$ cat config.mk
export PLATFORM = ihp-sg13g2
export DESIGN_NAME = seg_scan_ctrl
export DESIGN_NICKNAME = d
export VERILOG_FILES = /design/src/rtl/seg_scan_ctrl_pkg.sv /design/src/rtl/seg_slot_timer.sv /design/src/rtl/seg_scan_ctrl.sv
export SDC_FILE = /design/constraint.sdc
export NUM_CORES = 1
export LEC_CHECK = 0
export ABC_AREA = 1
export BUFFER_PORTS_ARGS = -buffer_cell sg13g2_buf_2
export CORE_MARGIN = 24
export CORE_UTILIZATION = 47
export DETAILED_ROUTE_END_ITERATION = 16
export HOLD_SLACK_MARGIN = 0.12
export MAX_ROUTING_LAYER = Metal4
export PLACE_DENSITY = 0.67
export SLEW_MARGIN = 20
export SYNTH_ARGS = -nofsm -noshare
export SYNTH_HDL_FRONTEND = slang
export SYNTH_SLANG_ARGS = --single-unit
export TNS_END_PERCENT = 5
$ cat constraint.sdc
create_clock -name clk -period 6.6 [get_ports clk]
set_input_delay 1.32 -clock clk [delete_from_list [all_inputs] [get_ports clk]]
set_output_delay 1.32 -clock clk [all_outputs]
set_load 0.1 [all_outputs]
$ cat src/rtl/seg_scan_ctrl_pkg.sv
// Shared types and constants for the 4-digit multiplexed 7-segment scanner.
package seg_scan_ctrl_pkg;

  localparam int unsigned NUM_DIG = 4;
  localparam int unsigned DIG_W   = 2;
  localparam int unsigned SEG_W   = 8;

  localparam logic [SEG_W-1:0]   SEG_BLANK = 8'h00;
  localparam logic [NUM_DIG-1:0] SEL_NONE  = 4'b1111;

  typedef enum logic [1:0] {
    ST_IDLE  = 2'd0,
    ST_BLANK = 2'd1,
    ST_ON    = 2'd2,
    ST_OFF   = 2'd3
  } scan_state_e;

  // Active-low one-cold select; digit 0 is the leftmost (MSB) position.
  function automatic logic [NUM_DIG-1:0] sel_for(input logic [DIG_W-1:0] dig);
    sel_for = ~(4'b1000 >> dig);
  endfunction

endpackage

$ cat src/rtl/seg_slot_timer.sv
// Slot counter 0..PRESCALE-1 with registered phase-end flags for the scan FSM.
module seg_slot_timer #(
  parameter int unsigned PRESCALE  = 10,
  parameter int unsigned BLANK_CYC = 2
) (
  input  logic       clk,
  input  logic       nRst,
  input  logic       run,
  input  logic       start,
  input  logic [2:0] bright,
  output logic       slot_end,
  output logic       blank_end,
  output logic       on_end
);

  localparam int unsigned CNT_W   = $clog2(PRESCALE);
  localparam int unsigned ON_UNIT = (PRESCALE - BLANK_CYC) >> 3;

  localparam logic [CNT_W-1:0] SLOT_LAST  = CNT_W'(PRESCALE - 1);
  localparam logic [CNT_W-1:0] BLANK_LAST = CNT_W'(BLANK_CYC - 1);

  logic [CNT_W-1:0] cnt;
  logic [CNT_W-1:0] cnt_n;
  logic [2:0]       bright_q;
  logic [2:0]       bright_n;

  // Last count of the ON phase for a given brightness.
  function automatic logic [CNT_W-1:0] on_last_f(input logic [2:0] b);
    on_last_f = CNT_W'(BLANK_CYC - 1 + ON_UNIT * (32'(b) + 32'd1));
  endfunction

  always_comb begin
    cnt_n    = cnt;
    bright_n = bright_q;
    if (start) bright_n = bright;
    if (!run || cnt == SLOT_LAST) cnt_n = '0;
    else                          cnt_n = cnt + CNT_W'(1);
  end

  // Flags are decoded from the next count so they line up with cnt.
  always_ff @(posedge clk or posedge nRst) begin
    if (nRst) begin
      cnt       <= '0;
      bright_q  <= '0;
      slot_end  <= 1'b0;
      blank_end <= 1'b0;
      on_end    <= 1'b0;
    end else begin
      cnt       <= cnt_n;
      bright_q  <= bright_n;
      slot_end  <= (cnt_n == SLOT_LAST);
      blank_end <= (cnt_n == BLANK_LAST);
      on_end    <= (cnt_n == on_last_f(bright_n));
    end
  end

endmodule

$ cat src/rtl/seg_scan_ctrl.sv
// 4-digit 7-segment scan scheduler: double-buffered frame, anti-ghost blanking,
// per-digit enable mask and 3-bit brightness PWM.
module seg_scan_ctrl
  import seg_scan_ctrl_pkg::*;
#(
  parameter int unsigned CLK_HZ    = 25_000_000,
  parameter int unsigned SCAN_HZ   = 1000,
  parameter int unsigned BLANK_CYC = 250
) (
  input  logic               clk,
  input  logic               nRst,
  input  logic               enable,
  input  logic [2:0]         bright,
  input  logic [NUM_DIG-1:0] en_mask,
  input  logic               wr_valid,
  output logic               wr_ready,
  input  logic [DIG_W-1:0]   wr_addr,
  input  logic [SEG_W-1:0]   wr_data,
  input  logic               wr_commit,
  output logic               commit_pend,
  output logic               frame_sync,
  output logic [SEG_W-1:0]   seg_dat,
  output logic [NUM_DIG-1:0] seg_sel
);

  localparam int unsigned PRESCALE = CLK_HZ / SCAN_HZ;

  if (BLANK_CYC < 1 || PRESCALE < BLANK_CYC + 8) begin : g_bad_param
    $error("seg_scan_ctrl: need BLANK_CYC >= 1 and PRESCALE - BLANK_CYC >= 8");
  end

  scan_state_e        state, state_n;
  logic [DIG_W-1:0]   digit, digit_n;
  logic [NUM_DIG-1:0] mask_q;
  logic [SEG_W-1:0]   shadow [NUM_DIG];
  logic [SEG_W-1:0]   active [NUM_DIG];

  logic               slot_end, blank_end, on_end;
  logic               run, slot_start, frame_start, swap, show;
  logic               wr_fire, commit_fire, commit_pend_n;
  logic [SEG_W-1:0]   seg_dat_n;
  logic [NUM_DIG-1:0] seg_sel_n;

  assign run = (state != ST_IDLE) && enable;

  seg_slot_timer #(
    .PRESCALE  (PRESCALE),
    .BLANK_CYC (BLANK_CYC)
  ) u_timer (
    .clk       (clk),
    .nRst      (nRst),
    .run       (run),
    .start     (slot_start),
    .bright    (bright),
    .slot_end  (slot_end),
    .blank_end (blank_end),
    .on_end    (on_end)
  );

  // Next state, slot/frame boundaries, commit handshake and output values.
  always_comb begin
    state_n       = state;
    digit_n       = digit;
    slot_start    = 1'b0;
    frame_start   = 1'b0;
    swap          = 1'b0;
    show          = 1'b0;
    wr_fire       = wr_valid && wr_ready;
    commit_fire   = wr_commit && wr_ready;
    commit_pend_n = commit_pend;
    seg_dat_n     = SEG_BLANK;
    seg_sel_n     = SEL_NONE;

    case (state)
      ST_IDLE:  if (enable) begin
                  state_n    = ST_BLANK;
                  slot_start = 1'b1;
                end
      ST_BLANK: if (blank_end) state_n = ST_ON;
      ST_ON:    if (on_end) begin
                  if (slot_end) begin
                    state_n    = ST_BLANK;
                    slot_start = 1'b1;
                  end else begin
                    state_n = ST_OFF;
                  end
                end
      ST_OFF:   if (slot_end) begin
                  state_n    = ST_BLANK;
                  slot_start = 1'b1;
                end
      default:  state_n = ST_IDLE;
    endcase

    if (state != ST_IDLE && !enable) begin
      state_n    = ST_IDLE;
      digit_n    = '0;
      slot_start = 1'b0;
    end else if (slot_start && state != ST_IDLE) begin
      digit_n = digit + DIG_W'(1);
    end

    frame_start = slot_start && (state == ST_IDLE || digit == DIG_W'(NUM_DIG - 1));
    swap        = commit_pend && (state == ST_IDLE || frame_start);
    if (swap)        commit_pend_n = 1'b0;
    if (commit_fire) commit_pend_n = 1'b1;

    // Gating with enable blanks the pins on the same edge the FSM drops to IDLE.
    show = (state == ST_ON) && enable && mask_q[digit];
    if (show) begin
      seg_dat_n = active[digit];
      seg_sel_n = sel_for(digit);
    end
  end

  always_ff @(posedge clk or posedge nRst) begin
    if (nRst) begin
      state       <= ST_IDLE;
      digit       <= '0;
      mask_q      <= '0;
      commit_pend <= 1'b0;
      wr_ready    <= 1'b1;
      frame_sync  <= 1'b0;
      seg_dat     <= SEG_BLANK;
      seg_sel     <= SEL_NONE;
      for (int i = 0; i < NUM_DIG; i++) begin
        shadow[i] <= '0;
        active[i] <= '0;
      end
    end else begin
      state       <= state_n;
      digit       <= digit_n;
      commit_pend <= commit_pend_n;
      wr_ready    <= ~commit_pend_n;
      frame_sync  <= frame_start;
      seg_dat     <= seg_dat_n;
      seg_sel     <= seg_sel_n;
      if (slot_start) mask_q <= en_mask;
      if (wr_fire)    shadow[wr_addr] <= wr_data;
      if (swap) begin
        for (int i = 0; i < NUM_DIG; i++) active[i] <= shadow[i];
      end
    end
  end

endmodule
==> flow_metrics.env, run 1 <==
export IMPL_start_util=0.487
export IMPL_antenna_found_initial=0
export IMPL_pin_count=37
export IMPL_cts_max_path_buffers=2
export IMPL_critPathLaunchType="primary input"
export IMPL_ctsHoldBuffers=0
export IMPL_finClkSkew_ps=4.35
export IMPL_yosysWarnings=1
export IMPL_cts_resized=0
export IMPL_min_period_over_period=0.460
export IMPL_overflow=0
export IMPL_cts_clk_slew_worst_paths_ps=40
export IMPL_violations="max-fanout violations"
export IMPL_clock_latency_ps=340
export IMPL_cpMostUsedCell="nand2_1"
export IMPL_r2r_start="state[0]"
export IMPL_worstMarginPinSlew_ps=401
export IMPL_synthFlopType="dfrbpq_1"
export IMPL_cts_root_buf="buf_4"
export IMPL_cpMaxStageDelayCell="o21ai_1"
export IMPL_period_needed_ps=3030
export IMPL_row_count=35
export IMPL_grt_max_degree=17
export IMPL_cp_arrival_ps=3250
export IMPL_ys_seq_area_frac=0.601
export IMPL_path_class="primary input to flop"
export IMPL_synth_area_leader_cell="dfrbpq_1"
export IMPL_yosysMostFrequentCell="dfrbpq_1"
export IMPL_die_area_sq_um=34200
export IMPL_grt_pass1_vias=3718
export IMPL_drc_errors=0
export IMPL_drive_above_1_share=0.126
export IMPL_netlist_area_sq_um=8810
export IMPL_postSynthAreaPerCell_sq_um=18.0
export IMPL_cts_sinks=108
export IMPL_powerDensity_nw_per_um2=212
export IMPL_hpwlAfterDp_um=11200
export IMPL_setup_viol=0
export IMPL_fin_ws_ps=3570
export IMPL_firstDrtPassIters=4
export IMPL_worstHoldStart="shadow[7]"
export IMPL_fillCellCount=980
export IMPL_hold_slack_ps=291
export IMPL_fanout_violations=1
export IMPL_crit_fanout=8
export IMPL_hold_violations=0
export IMPL_grt_setup_unrepaired="false"
export IMPL_routed_wl_metal4_um=405
export IMPL_holdPathEnd="shadow[7]"
export IMPL_p_leak_nw=580
export IMPL_crit_required_ps=6810
export IMPL_initialDrtViolationCount=267
export IMPL_rr_endpoint="u_timer.on_end"
export IMPL_ff2ff_path_depth=17
export IMPL_vdd_drop_max_mv=1.44
export IMPL_setup_tns_final_ps=0
export IMPL_whs_path_depth=2
export IMPL_grt_pass1_wl_um=23600
export IMPL_tap_cells=0
export IMPL_synth_ff_latch_count=108
export IMPL_synth_top_area_frac=0.601
export IMPL_die_width_um=185
export IMPL_critPathMaxStageDelay_ps=350
export IMPL_max_freq_mhz=330
export IMPL_maxCapViolCount=0
export IMPL_grt_usage=0.0842
export IMPL_top_layer="Metal4"
export IMPL_syn2layout_area_growth_pct=9.68
export IMPL_cp_cell_sequence="buf_2 -> inv_1 -> nand2_1 -> nand2_2 -> nand2_1 -> buf_1 -> o21ai_1 -> inv_1 -> nand3_1 -> nand2_1 -> nand2_1 -> nand2_1 -> nor2_1 -> nand3_1 -> nor2b_1 -> nand3_1 -> nor3_2"
export IMPL_outcome="finished with violations"
export IMPL_antennaDiodeCount=0
export IMPL_avgViaCountPerCell=6.42
export IMPL_die_y_um=185
export IMPL_coreArea_sq_um=18100
export IMPL_hold_class="flop to flop"
export IMPL_wl_per_cell_um=25.9
export IMPL_power_w=0.00205
export IMPL_htree_levels=4
export IMPL_routed_wl_um=14600
export IMPL_place_gp_congestion=0.624
export IMPL_numCtsBuffers=17
export IMPL_portBuffers=36
export IMPL_max_slew_margin=0.840
export IMPL_dpl_worst_slack_ps=3280
export IMPL_synth_distinct_cells=25
export IMPL_fin_nets=582
export IMPL_ant_nets=0
export IMPL_syn_nets=510
export IMPL_r2r_slack_ps=4330
export IMPL_end_kind="flop"
export IMPL_postCtsSetupRepairBufs=0
export IMPL_via_count=3608
export IMPL_drt_metal2_wl_um=7600
export IMPL_synthTopCellsByArea="dfrbpq_1 (60%), mux2_1 (7.4%), nand2_1 (6.7%)"
export IMPL_syn_inst=488
export IMPL_cts_tree="built"
export IMPL_metal3_length_um=6580
export IMPL_finalMaxSlewViolations=0
export IMPL_synth_common_cells="dfrbpq_1 (108), nand2_1 (81), inv_1 (55), o21ai_1 (48), mux2_1 (36)"
==> worst max path at each step <==
stage | from | cells past startpoint | end | slack [ps]
global route | enable | 17 | u_timer.on_end | 3340
detailed placement | enable | 17 | u_timer.on_end | 3280
finish | enable | 17 | u_timer.on_end | 3570
global placement | enable | 15 | u_timer.on_end | 3450
CTS | enable | 17 | u_timer.on_end | 3630
floorplan | nRst | 1 | active[0] | 3220
==> sequential cells by signal, indices dropped and copies added, names as in the netlist <==
register	cells
active	32
shadow	32
u_timer.cnt	15
seg_dat	8
mask_q	4
seg_sel	4
u_timer.bright_q	3
digit	2
state	2
commit_pend	1
frame_sync	1
u_timer.blank_end	1
u_timer.on_end	1
u_timer.slot_end	1
wr_ready	1
==> critical path, delay by kind of cell <==
| family | cells | cell delay, ps |
|---|---|---|
| and+or+nand+nor | 12 | 1100 |
| buffers and inverters | 4 | 480 |
| AOI/OAI and AO/OA | 1 | 350 |
==> metal layers <==
| metal | vias to the layer above | GRT usage |
|---|---|---|
| Metal2 | 1674 | 0.151 |
| Metal1 | 1861 | - |
| Metal5 | - | - |
| Metal3 | 73 | 0.0966 |
| Metal4 | 0 | 0.00159 |
==> metrics by stage <==
stage          cell area [sq um]  utilization  instances
6_report                    9660        0.534        562
5_1_grt                     9660        0.534        562
4_1_cts                     9660        0.534        562
3_5_place_dp                9240        0.511        541
3_3_place_gp                9240        0.511        541
2_1_floorplan               8810            -        488
==> layout make-up <==
cell class	count	area, sq um	share of cell area
sequential	108	5290	0.548
clock buffer	17	392	0.0406
multi-input combinational	304	3050	0.316
timing repair buffer	71	581	0.0601
inverter	58	321	0.0333
clock inverter	4	21.8	0.00225
==> cells by family after synthesis <==
| group | synth area share |
|---|---|
| buffers and inverters | 0.0525 |
| AOI/OAI and AO/OA | 0.0908 |
| DFF | 0.601 |
| xor gates and xnor gates | 0.0148 |
| muxes | 0.0742 |
| and+or+nand+nor | 0.167 |
==> report_power, final <==
group / switching, W / internal (W)
registers: 0.0000796 / 0.00120
logic: 0.000233 / 0.000195
clock network: 0.000152 / 0.000185
total: 0.000465 / 0.00158
==> cell usage in the layout, fill, tap and decap left out, types with 19 or more instances in the layout <==
master    instances
a22oi_1          19
buf_1            35
buf_2            36
dfrbpq_1        108
inv_1            59
mux2_1           36
nand2_1          81
nand3_1          30
nor2_1           28
o21ai_1          48
Note: power is estimated with default switching activity, not from simulation.
==> inputs of run 2 (changes only) <==
==> constraint.sdc (replaced) <==
create_clock -name clk -period 2.8 [get_ports clk]
set_input_delay 0.56 -clock clk [delete_from_list [all_inputs] [get_ports clk]]
set_output_delay 0.56 -clock clk [all_outputs]
set_load 0.1 [all_outputs]
==> run 2 against run 1 <==
The run still ends with max-fanout violations unresolved. Flip-flop and latch count did not move. Final cell count rose by 0.36%. Combinational power rose by 140%. First-iteration DRC count fell by 25%. Routed wire length barely moved. Global-route usage barely moved. Die area did not move. Via count fell by 1.5%. Final area rose by 0.15%. Hold slack got worse by 0.62 ps. Clock power rose by 130%. Clock skew rose by 3.5 ps. Largest cell class unchanged.
==> flow_metrics.env, run 2 (synthesis gave the netlist of run 1 again) <==
export IMPL_outcome="finished with violations"
export IMPL_violations="max-fanout violations"
export IMPL_avgViaCountPerCell=6.30
export IMPL_initialDrtViolationCount=201
export IMPL_hpwlAfterDp_um=11200
export IMPL_htree_levels=4
export IMPL_p_leak_nw=577
export IMPL_cp_arrival_ps=2290
export IMPL_crit_required_ps=3020
export IMPL_cpMostUsedCell="nand2_1"
export IMPL_numCtsBuffers=17
export IMPL_die_area_sq_um=34200
export IMPL_r2r_start="state[0]"
export IMPL_grt_max_degree=17
export IMPL_power_switching_w=0.00109
export IMPL_seq_power_share=0.626
export IMPL_final_common_cell="dfrbpq_1"
export IMPL_coreArea_sq_um=18100
export IMPL_pin_count=37
export IMPL_postCtsSetupRepairBufs=0
export IMPL_design_area_sq_um=9670
export IMPL_cts_tree="built"
export IMPL_via_count=3555
export IMPL_cpMaxStageDelayCell="o21ai_1"
export IMPL_whs_path_depth=2
export IMPL_hold_slack_ps=290
export IMPL_powerDensity_nw_per_um2=498
export IMPL_ff2ff_path_depth=16
export IMPL_min_period_over_period=0.740
export IMPL_comb_power_share=0.209
export IMPL_cts_clk_slew_worst_paths_ps=40
export IMPL_period_needed_ps=2070
export IMPL_clock_power_share=0.165
export IMPL_antennaDiodeCount=0
export IMPL_critPathMaxStageDelay_ps=380
export IMPL_die_width_um=185
export IMPL_fanout_violations=1
export IMPL_r2r_slack_ps=750
export IMPL_hold_violations=0
export IMPL_worstMarginPinSlew_ps=396
export IMPL_grt_usage=0.0843
export IMPL_grt_setup_unrepaired="false"
export IMPL_layout_common_cells="dfrbpq_1 (108), nand2_1 (81), inv_1 (59)"
export IMPL_die_y_um=185
export IMPL_end_kind="flop"
export IMPL_path_class="primary input to flop"
export IMPL_drive_above_1_share=0.126
export IMPL_tap_cells=0
export IMPL_crit_path_end="u_timer.on_end"
export IMPL_crit_fanout=8
export IMPL_portBuffers=36
export IMPL_clock_latency_ps=340
export IMPL_cp_cell_sequence="buf_2 -> inv_1 -> nand2_1 -> nand2_2 -> nand2_1 -> o21ai_1 -> inv_1 -> nand3_1 -> nand2_1 -> nand2_1 -> nand2_1 -> nor2_1 -> nand3_1 -> nor2b_1 -> nand3_1 -> nor3_2"
export IMPL_place_gp_congestion=0.634
export IMPL_fin_nets=584
export IMPL_largestRegisters="active x32, shadow x32, u_timer.cnt x15"
export IMPL_power_w=0.00482
export IMPL_overflow=0
export IMPL_ant_nets=0
export IMPL_drc_errors=0
export IMPL_rr_endpoint="u_timer.on_end"
export IMPL_setup_viol=0
export IMPL_row_count=35
export IMPL_max_slew_margin=0.842
export IMPL_fillCellCount=998
export IMPL_critPathLaunchType="primary input"
export IMPL_grt_pass1_vias=3767
export IMPL_setup_tns_final_ps=0
export IMPL_cts_root_buf="buf_4"
export IMPL_utilization=0.534
export IMPL_grt_pass1_wl_um=23900
export IMPL_ctsHoldBuffers=0
export IMPL_wl_per_cell_um=25.9
export IMPL_maxCapViolCount=0
export IMPL_vdd_drop_max_mv=4.30
export IMPL_firstDrtPassIters=4
export IMPL_finClkSkew_ps=7.83
export IMPL_cts_sinks=108
export IMPL_finalMaxSlewViolations=0
export IMPL_syn2layout_area_growth_pct=9.85
export IMPL_p_int_w=0.00373
export IMPL_swShare=0.226
export IMPL_antenna_found_initial=0
export IMPL_routed_wl_um=14600
export IMPL_hold_class="flop to flop"
export IMPL_cp_startpoint="enable"
export IMPL_cts_max_path_buffers=2
export IMPL_max_freq_mhz=483
export IMPL_placed_area_sq_um=9260
export IMPL_start_util=0.487
export IMPL_cts_resized=0
[run 2: cell count changes in the layout (fill, tap and decap cells not counted), sizes merged]
cell  change
buf       +2
[run 2: per-layer routing]
| layer | share of wire | track usage | wire [um] | vias up |
|---|---|---|---|---|
| Metal5 | 0 | - | 0 | - |
| Metal1 | - | - | - | 1858 |
| Metal2 | 0.53 | 0.150 | 7700 | 1634 |
| Metal3 | 0.45 | 0.0979 | 6600 | 63 |
| Metal4 | 0.020 | 0.000662 | 288 | 0 |
[run 2: cell type report]
cell class                 instances  area (sq um)  share of cell area
sequential                       108          5290               0.547
inverter                          58           321              0.0332
clock buffer                      17           392              0.0405
clock inverter                     4          21.8             0.00225
multi-input combinational        304          3050               0.316
timing repair buffer              73           595              0.0615
[run 2: worst min path at each step]
stage	startpoint	endpoint	slack (ps)
after floorplan	shadow[0]	shadow[0]	270
after global placement	shadow[19]	shadow[19]	280
after detailed placement	shadow[17]	shadow[17]	280
after CTS	shadow[8]	shadow[8]	290
after global routing	shadow[23]	shadow[23]	310
final	shadow[17]	shadow[17]	290
[run 2: worst max-delay path: cells and delay by family]
| family | cells | cell delay, ps |
|---|---|---|
| buffers and inverters | 3 | 320 |
| and+or+nand+nor | 12 | 1060 |
| AOI/OAI and AO/OA | 1 | 380 |
[run 2: per-stage QoR]
| step | setup WS, ps | cells |
|---|---|---|
| finish | 729 | 564 |
| global route | 476 | 564 |
| CTS | 765 | 564 |
| detailed placement | 404 | 543 |
| global placement | 539 | 543 |
| floorplan | 177 | 488 |
[run 2: power groups by stage]
| stage | Sequential, W | Clock (W) | Combinational, W |
|---|---|---|---|
| global route | 0.00306 | 0.000866 | 0.00112 |
| floorplan | 0.00304 | 0 | 0.000772 |
| detailed placement | 0.00304 | 0 | 0.00100 |
| finish | 0.00302 | 0.000793 | 0.00101 |
| CTS | 0.00302 | 0.000811 | 0.00101 |
| global placement | 0.00304 | 0 | 0.000969 |
==> inputs of run 3 (changes only) <==
==> constraint.sdc (replaced) <==
create_clock -name clk -period 2 [get_ports clk]
set_input_delay 0.4 -clock clk [delete_from_list [all_inputs] [get_ports clk]]
set_output_delay 0.4 -clock clk [all_outputs]
set_load 0.1 [all_outputs]
==> run 3 against run 2 <==
The flow still finishes with violations (max-fanout violations). First-iteration DRC count is 15% lower. Power is 41% higher. Die area stayed put. Clock skew is 4.2 ps lower. Non-clock buffer count is 19 higher. Core utilization is 1.0 points higher. Sequential share of layout area is 1.0 points lower. Critical path type is now flop to flop.
==> flow_metrics.env, run 3 (synthesis gave the netlist of run 1 again) <==
export IMPL_layout_common_cells="dfrbpq_1 (107), nand2_1 (78), inv_1 (57)"
export IMPL_worstHoldStart="enable"
export IMPL_cts_sinks=108
export IMPL_cts_clk_slew_worst_paths_ps=40
export IMPL_ant_nets=0
export IMPL_critPathLaunchType="flop"
export IMPL_fin_nets=603
export IMPL_setup_viol=0
export IMPL_grt_setup_unrepaired="false"
export IMPL_grt_pass1_wl_um=23700
export IMPL_grt_pass1_vias=3840
export IMPL_finClkSkew_ps=3.59
export IMPL_r2r_start="state[1]"
export IMPL_whs_path_depth=3
export IMPL_coreArea_sq_um=18100
export IMPL_max_slew_margin=0.873
export IMPL_place_gp_congestion=0.618
export IMPL_dpl_cell_count=558
export IMPL_firstDrtPassIters=4
export IMPL_hpwlAfterDp_um=11400
export IMPL_largestRegisters="active x32, shadow x32, u_timer.cnt x15"
export IMPL_antenna_found_initial=0
export IMPL_hold_violations=0
export IMPL_grt_max_degree=17
export IMPL_setup_tns_final_ps=0
export IMPL_cp_arrival_ps=1950
export IMPL_via_count=3627
export IMPL_overflow=0
export IMPL_rr_endpoint="u_timer.on_end"
export IMPL_grt_usage=0.0837
export IMPL_row_count=35
export IMPL_die_width_um=185
export IMPL_clock_latency_ps=330
export IMPL_holdPathEnd="state[1]"
export IMPL_start_util=0.487
export IMPL_avgViaCountPerCell=6.22
export IMPL_die_area_sq_um=34200
export IMPL_die_y_um=185
export IMPL_fanout_violations=1
export IMPL_htree_levels=4
export IMPL_power_switching_w=0.00153
export IMPL_ctsHoldBuffers=0
export IMPL_cts_tree="built"
export IMPL_min_period_over_period=0.873
export IMPL_vdd_drop_max_mv=9.17
export IMPL_wl_per_cell_um=24.9
export IMPL_max_freq_mhz=573
export IMPL_portBuffers=36
export IMPL_comb_power_share=0.214
export IMPL_hold_class="primary input to flop"
export IMPL_fillCellCount=986
export IMPL_seq_power_share=0.624
export IMPL_dpl_worst_slack_ps=24.5
export IMPL_p_leak_nw=567
export IMPL_swShare=0.225
export IMPL_ff2ff_path_depth=17
export IMPL_pin_count=37
export IMPL_finalMaxSlewViolations=0
export IMPL_cts_root_buf="buf_4"
export IMPL_cts_max_path_buffers=2
export IMPL_routed_wl_um=14500
export IMPL_worstMarginPinSlew_ps=319
export IMPL_final_common_cell="dfrbpq_1"
export IMPL_cpMaxStageDelayCell="dfrbpq_1"
export IMPL_numCtsBuffers=17
export IMPL_path_class="flop to flop"
export IMPL_powerDensity_nw_per_um2=688
export IMPL_drive_above_1_share=0.144
export IMPL_violations="max-fanout violations"
export IMPL_crit_fanout=5
export IMPL_fin_ws_ps=255
export IMPL_critPathMaxStageDelay_ps=200
export IMPL_design_area_sq_um=9860
export IMPL_r2r_slack_ps=250
export IMPL_fin_cells=583
export IMPL_initialDrtViolationCount=170
export IMPL_p_int_w=0.00526
export IMPL_end_kind="flop"
export IMPL_clock_power_share=0.162
export IMPL_placed_area_sq_um=9390
export IMPL_cp_cell_sequence="inv_2 -> nand2_2 -> nor2_2 -> inv_2 -> nand2_1 -> buf_2 -> nand2_1 -> o21ai_1 -> inv_1 -> buf_1 -> a21oi_1 -> xnor2_1 -> nor2_1 -> nand3_1 -> nor2b_1 -> nand3_1 -> nor3_2"
export IMPL_syn2layout_area_growth_pct=11.9
export IMPL_maxCapViolCount=0
export IMPL_antennaDiodeCount=0
export IMPL_drc_errors=0
export IMPL_outcome="finished with violations"
export IMPL_period_needed_ps=1750
export IMPL_crit_required_ps=2210
export IMPL_tap_cells=0
[run 3: changes by cell type in the layout (fill, tap and decap cells not counted), sizes merged]
| cell | change |
|---|---|
| buf | +19 |
[run 3: critical path, delay by kind of cell (launching register included)]
family / cells / cell delay [ps]
flip-flops: 1 / 200
XOR/XNOR: 1 / 70
buffers and inverters: 5 / 440
AO/OA/AOI/OAI: 2 / 210
AND/OR/NAND/NOR: 9 / 690
[run 3: metrics by stage]
stage           util  power [W]  hold WS, ps
2_1_floorplan      -    0.00533          268
3_3_place_gp   0.519    0.00564          278
3_5_place_dp   0.519    0.00569          281
4_1_cts        0.542    0.00679          241
5_1_grt        0.545    0.00710          235
6_report       0.545    0.00679          253
[run 3: how the worst max path moves through the flow]
stage	endpoint	startpoint	depth (start not counted)
detailed placement	u_timer.on_end	enable	19
global route	u_timer.on_end	state[1]	17
floorplan	u_timer.on_end	enable	17
CTS	u_timer.on_end	state[0]	18
global placement	u_timer.on_end	enable	19
finish	u_timer.on_end	state[1]	17
[run 3: power groups by stage]
stage / clock network [W] / registers, W / logic (W)
after floorplan: 0 / 0.00425 / 0.00108
after global placement: 0 / 0.00426 / 0.00138
after detailed placement: 0 / 0.00427 / 0.00142
after CTS: 0.00112 / 0.00424 / 0.00142
after global routing: 0.00120 / 0.00430 / 0.00160
final: 0.00110 / 0.00423 / 0.00145
[run 3: cell type report]
class                      instances  area, sq um  share of cell area
clock buffer                      17          392              0.0398
multi-input combinational        304         3070               0.311
timing repair buffer              92          758              0.0770
sequential                       108         5290               0.537
inverter                          58          325              0.0330
clock inverter                     4         21.8             0.00221
[run 3: layer usage]
metal,wire [um],vias to the layer above,track usage,part of all wire
Metal5,0,-,-,0
Metal3,6760,68,0.0994,0.47
Metal2,7510,1668,0.147,0.52
Metal1,-,1891,-,-
Metal4,232,0,0.000265,0.016
[run 3: timing repair]
item	in CTS	in global routing
endpoints found under the setup margin	0	1
resized for setup	0	7
setup buffers	0	4
